==> config.mk <==
export PLATFORM = ihp-sg13g2
export DESIGN_NAME = uart_rx_var_baud
export DESIGN_NICKNAME = d
export VERILOG_FILES = /design/src/rtl/uart_rx_var_baud.sv
export SDC_FILE = /design/constraint.sdc
export NUM_CORES = 1
export LEC_CHECK = 0
export BUFFER_PORTS_ARGS = -buffer_cell sg13g2_buf_1
export CORE_MARGIN = 25
export CORE_UTILIZATION = 62
export DETAILED_ROUTE_END_ITERATION = 8
export PLACE_DENSITY = 0.83
export SETUP_SLACK_MARGIN = 0.05
export SYNTH_ARGS = -nofsm -noshare
export SYNTH_HDL_FRONTEND = slang
export SYNTH_SLANG_ARGS = --single-unit
export TNS_END_PERCENT = 20
==> constraint.sdc <==
create_clock -name i_Clk -period 2.5 [get_ports i_Clk]
set_clock_uncertainty 0.1 [all_clocks]
set_input_delay 0.5 -clock i_Clk [delete_from_list [all_inputs] [get_ports i_Clk]]
set_output_delay 0.5 -clock i_Clk [all_outputs]
set_load 0.005 [all_outputs]
==> src/rtl/uart_rx_var_baud.sv <==
// ============================================================================
// Module   : uart_rx_var_baud
// Function : 8N1 UART receiver with a runtime baud divisor, break handling and
//            an optional even-parity bit (enabled by macro UART_RX_PARITY_EN).
// Revision : 1.0 - initial release
// ============================================================================
`default_nettype none

module uart_rx_var_baud #(
  parameter int CNT_W    = 32,
  parameter int MIN_CLKS = 4
) (
  input  logic             i_Clk,
  input  logic             i_Reset,
  input  logic             i_Rx_Serial,
  input  logic [CNT_W-1:0] i_Clks_Per_Bit,
  output logic             o_Rx_DV,
  output logic [7:0]       o_Rx_Byte,
  output logic             o_Frame_Err,
`ifdef UART_RX_PARITY_EN
  output logic             o_Parity_Err,
`endif
  output logic             o_Busy
);

  localparam logic [2:0]       c_LAST_BIT = 3'd7;
  localparam logic [CNT_W-1:0] c_MIN_DIV  = CNT_W'(MIN_CLKS);

  typedef enum logic [2:0] {
    S_IDLE   = 3'd0,
    S_START  = 3'd1,
    S_DATA   = 3'd2,
    S_STOP   = 3'd3,
`ifdef UART_RX_PARITY_EN
    S_PARITY = 3'd5,
`endif
    S_BREAK  = 3'd4
  } state_t;

  state_t           r_state, w_state_nx;
  logic             r_rx_m, r_rx_s;
  logic [CNT_W-1:0] r_cnt, w_cnt_nx;
  logic [CNT_W-1:0] r_div, w_div_nx;
  logic [2:0]       r_idx, w_idx_nx;
  logic [7:0]       r_shift, w_shift_nx;
  logic [7:0]       r_byte, w_byte_nx;
  logic             r_dv, w_dv_nx;
  logic             r_fe, w_fe_nx;
`ifdef UART_RX_PARITY_EN
  logic             r_par, w_par_nx;
  logic             r_pe, w_pe_nx;
`endif

  logic [CNT_W-1:0] w_div_clamped;
  logic [CNT_W-1:0] w_half_m1;
  logic [CNT_W-1:0] w_full_m1;

  assign w_div_clamped = (i_Clks_Per_Bit < c_MIN_DIV) ? c_MIN_DIV : i_Clks_Per_Bit;
  assign w_half_m1     = (r_div >> 1) - 1'b1;
  assign w_full_m1     = r_div - 1'b1;

  always_ff @(posedge i_Clk) begin
    if (i_Reset) begin
      r_rx_m  <= 1'b1;
      r_rx_s  <= 1'b1;
      r_state <= S_IDLE;
      r_cnt   <= '0;
      r_div   <= '0;
      r_idx   <= '0;
      r_shift <= '0;
      r_byte  <= '0;
      r_dv    <= 1'b0;
      r_fe    <= 1'b0;
`ifdef UART_RX_PARITY_EN
      r_par   <= 1'b0;
      r_pe    <= 1'b0;
`endif
    end else begin
      r_rx_m  <= i_Rx_Serial;
      r_rx_s  <= r_rx_m;
      r_state <= w_state_nx;
      r_cnt   <= w_cnt_nx;
      r_div   <= w_div_nx;
      r_idx   <= w_idx_nx;
      r_shift <= w_shift_nx;
      r_byte  <= w_byte_nx;
      r_dv    <= w_dv_nx;
      r_fe    <= w_fe_nx;
`ifdef UART_RX_PARITY_EN
      r_par   <= w_par_nx;
      r_pe    <= w_pe_nx;
`endif
    end
  end

  always_comb begin
    w_state_nx = r_state;
    w_cnt_nx   = r_cnt + 1'b1;
    w_div_nx   = r_div;
    w_idx_nx   = r_idx;
    w_shift_nx = r_shift;
    w_byte_nx  = r_byte;
    w_dv_nx    = 1'b0;
    w_fe_nx    = 1'b0;
`ifdef UART_RX_PARITY_EN
    w_par_nx   = r_par;
    w_pe_nx    = 1'b0;
`endif
    case (r_state)
      S_IDLE: begin
        w_cnt_nx = '0;
        if (!r_rx_s) begin
          w_div_nx   = w_div_clamped;
          w_state_nx = S_START;
        end
      end
      S_START: begin
        // A start bit that is gone by mid-bit is line noise, not a frame.
        if (r_cnt == w_half_m1) begin
          w_cnt_nx   = '0;
          w_idx_nx   = '0;
          w_state_nx = r_rx_s ? S_IDLE : S_DATA;
        end
      end
      S_DATA: begin
        if (r_cnt == w_full_m1) begin
          w_cnt_nx          = '0;
          w_shift_nx[r_idx] = r_rx_s;
          if (r_idx == c_LAST_BIT) begin
`ifdef UART_RX_PARITY_EN
            w_state_nx = S_PARITY;
`else
            w_state_nx = S_STOP;
`endif
          end else begin
            w_idx_nx = r_idx + 1'b1;
          end
        end
      end
`ifdef UART_RX_PARITY_EN
      S_PARITY: begin
        if (r_cnt == w_full_m1) begin
          w_cnt_nx   = '0;
          w_par_nx   = r_rx_s;
          w_state_nx = S_STOP;
        end
      end
`endif
      S_STOP: begin
        // Leave at mid-stop so an immediately following start bit is caught.
        if (r_cnt == w_full_m1) begin
          w_cnt_nx = '0;
          if (r_rx_s) begin
            w_state_nx = S_IDLE;
`ifdef UART_RX_PARITY_EN
            if (^{r_shift, r_par}) begin
              w_pe_nx = 1'b1;
            end else begin
              w_byte_nx = r_shift;
              w_dv_nx   = 1'b1;
            end
`else
            w_byte_nx = r_shift;
            w_dv_nx   = 1'b1;
`endif
          end else begin
            w_fe_nx    = 1'b1;
            w_state_nx = S_BREAK;
          end
        end
      end
      S_BREAK: begin
        w_cnt_nx = '0;
        if (r_rx_s) begin
          w_state_nx = S_IDLE;
        end
      end
      default: begin
        w_cnt_nx   = '0;
        w_state_nx = S_IDLE;
      end
    endcase
  end

  assign o_Rx_DV      = r_dv;
  assign o_Rx_Byte    = r_byte;
  assign o_Frame_Err  = r_fe;
  assign o_Busy       = (r_state != S_IDLE);
`ifdef UART_RX_PARITY_EN
  assign o_Parity_Err = r_pe;
`endif

endmodule

`default_nettype wire

==> metrics.yaml <==
grt:
  grt_max_degree: 17
  grtUsageTotal: 0.0892
  overflow: 0
  antenna_found_initial: 0
  grt_pass1_vias: 6054
  grt_util_metal3: 0.139
  grt_pass1_wl_um: 37700
  metal2_usage: 0.224
  top_usage_layer: "Metal2"
  use_metal4: 0.00318
setup_path:
  startpoint_type: "register"
  cp-end-kind: "register"
  cpMaxStageDelayCell: "or4_1"
  path_class: "reg2reg"
  max_stage_delay_ns: 0.31
  worstPathRequired_ns: 2.58
  critPathArrivalTime_ns: 2.39
  crit_fanout: 7
  path_cells: "nor3_1 > nand4_1 > buf_2 > buf_1 > a21oi_1 > a21o_1 > nand4_1 > or4_1 > o21ai_1 > a21oi_2 > buf_2 > buf_1 > nor2b_1"
pwr:
  pwr-share-clk: 0.366
  ir_drop_mv: 3.49
  p_int_mw: 3.12
  powerDensity_nw_per_um2: 279
  comb_power_share: 0.121
  leakage_nw: 392
  sw_frac_of_total: 0.192
  p_switching_uw: 743
  seq_power_share: 0.513
layout:
  area_growth_pct: 13.1
  fin_area_um2: 13900
  post-route-util: 0.728
  nNetsFinal: 1039
  instances_no_fill: 1008
  num_antenna_cells: 0
  num-fill-cells: 916
  drive_gt1_frac: 0.0446
placed_design:
  io_buffers: 45
  gp_congestion: 0.520
  hpwl_um: 18700
  dp_cells: 977
  placed_area_um2: 13000
synth:
  syn-instance-count: 865
  postSynthAreaPerCell_um2: 14.2
  ys_seq_area_frac: 0.359
  synth_ff_type: "dfrbpq_1"
  synth_seq_cells: 90
  synth_area_um2: 12300
  yosys_warnings: 1
  ys_types: 35
floorplanning:
  tap_cells: 0
  start_util: 0.643
  die_height_um: 191
  die_area_um2: 36400
  core_area_um2: 19100
  ios: 46
  rows: 36
  die_w_um: 191
route:
  wl_um: 23700
  first_pass_iters: 4
  drc: 0
  drt_iter0_drc: 448
  wl_per_cell_um: 23.5
  vias: 6211
  ant_nets: 0
  viasPerCell: 6.16
cts:
  cts_buffers: 17
  cts.clk_slew.worst_paths_ns: 0.03
  cts.sinks: 90
  clock_latency_ns: 0.31
  h-tree-depth: 4
  cts_tree: "built"
  max-clock-path-buffers: 2
  root_buffer: "buf_8"
timing:
  period_needed_ns: 2.31
  finalSetupViolCount: 0
  setup-tns-final_ns: 0
  hold_viol: 0
  drv_fanout: 1
  hold_ws_ns: 0.191
  relSlewSlack: 0.824
  fmax_mhz: 433
  finalMaxSlewViolations: 0
  finalCritPeriodShare: 0.925
  tightest_slew_ns: 0.442
  rsz0062_at_grt: "true"
min_path:
  hold_class: "reg2reg"
status:
  status: "finished with violations"
  violations: "fanout limit"
job:
  maxCapViolCount: 0
-- critical path, delay by kind of cell (launching register included) --
family | cells | cell delay (ns)
flops | 1 | 0.21
simple gates | 5 | 0.95
compound gates | 4 | 0.45
buf+inv | 4 | 0.50
-- routing by layer --
metal | part of all wire | wire [µm]
Metal2 | 0.51 | 12100
Metal4 | 0.053 | 1260
Metal5 | 0.0013 | 32
Metal3 | 0.44 | 10400
-- cell type report --
cell class,count,area [µm²],area share
sequential,90,4410,0.318
multi-input combinational,656,6960,0.502
inverter,24,131,0.00941
timing repair buffer,125,938,0.0676
clock inverter,6,32.7,0.00235
tie,90,653,0.0471
clock buffer,17,749,0.0540
-- cell usage in the layout (no fill, tap or decap), types with 31 or more instances in the layout --
cell type,n
nand4_1,31
xnor2_1,57
and2_1,41
nor2_1,48
dfrbpq_1,90
nor2b_1,36
buf_1,114
a21oi_1,52
tiehi,90
nand2_1,89
nor3_1,38
xor2_1,33
-- registers in the layout (all words and copies together), names as in the netlist --
| register | count |
|---|---|
| r_cnt | 32 |
| o_Rx_DV | 1 |
| r_rx_s | 1 |
| r_idx | 3 |
| r_shift | 8 |
| r_rx_m | 1 |
| o_Frame_Err | 1 |
| o_Rx_Byte | 8 |
| r_state | 3 |
| r_div | 32 |
-- power by group through the flow --
stage / Sequential, mW / Clock, mW / Combinational (mW)
global route: 1.99 / 1.50 / 0.513
floorplan: 1.99 / 0 / 0.345
global placement: 2.00 / 0 / 0.430
CTS: 1.98 / 1.44 / 0.441
detailed placement: 2.00 / 0 / 0.438
finish: 1.99 / 1.42 / 0.467
-- worst paths after layout --
path	from	endpoint	slack [ns]	depth (start not counted)
max	r_div[4]$_SDFFE_PP0P_	r_cnt[0]$_SDFF_PP0_	0.19	13
min	r_rx_m$_SDFF_PP1_	r_rx_s$_SDFF_PP1_	0.19	1
max reg2reg	r_div[4]$_SDFFE_PP0P_	r_cnt[0]$_SDFF_PP0_	0.19	13
min reg2reg	r_rx_m$_SDFF_PP1_	r_rx_s$_SDFF_PP1_	0.19	1
-- metrics by stage --
stage,worst slack [ns],power (mW)
CTS,0.0653,3.87
floorplan,0.405,2.34
global route,0.0408,4.00
global placement,0.121,2.43
detailed placement,0.0471,2.44
finish,0.188,3.87
-- synth_stat cells (24+ instances only) --
library cell / number / area [µm²]
a21oi_1: 52 / 472
dfrbpq_1: 90 / 4410
and2_1: 41 / 372
nor2_1: 49 / 356
nor4_1: 34 / 370
nand4_1: 31 / 337
nor3_1: 40 / 363
xnor2_1: 57 / 827
nand2_1: 90 / 653
mux2_1: 28 / 508
nand3_1: 29 / 263
buf_1: 62 / 450
inv_1: 24 / 131
nor2b_1: 36 / 327
o21ai_1: 24 / 218
xor2_1: 33 / 479
-- what timing repair did --
action / 4_1_cts / 5_1_grt
pin swaps: 1 / 7
gates resized for setup: 0 / 12
setup buffers: 2 / 6
hold buffers: 0 / 0
setup endpoints to repair: 8 / 51
hold endpoints to repair: 0 / 0
-- cells by family (layout without fill, tap and decap cells) --
group,after synthesis,after routing,share of synthesized area
AND/OR/NAND/NOR,439,439,0.335
buffers and inverters,118,172,0.0779
AO/OA/AOI/OAI,99,99,0.0797
XOR/XNOR,90,90,0.106
flip-flops,90,90,0.359
multiplexers,28,28,0.0414
other,1,90,0.000591
Power figures use the tool's default switching activity.
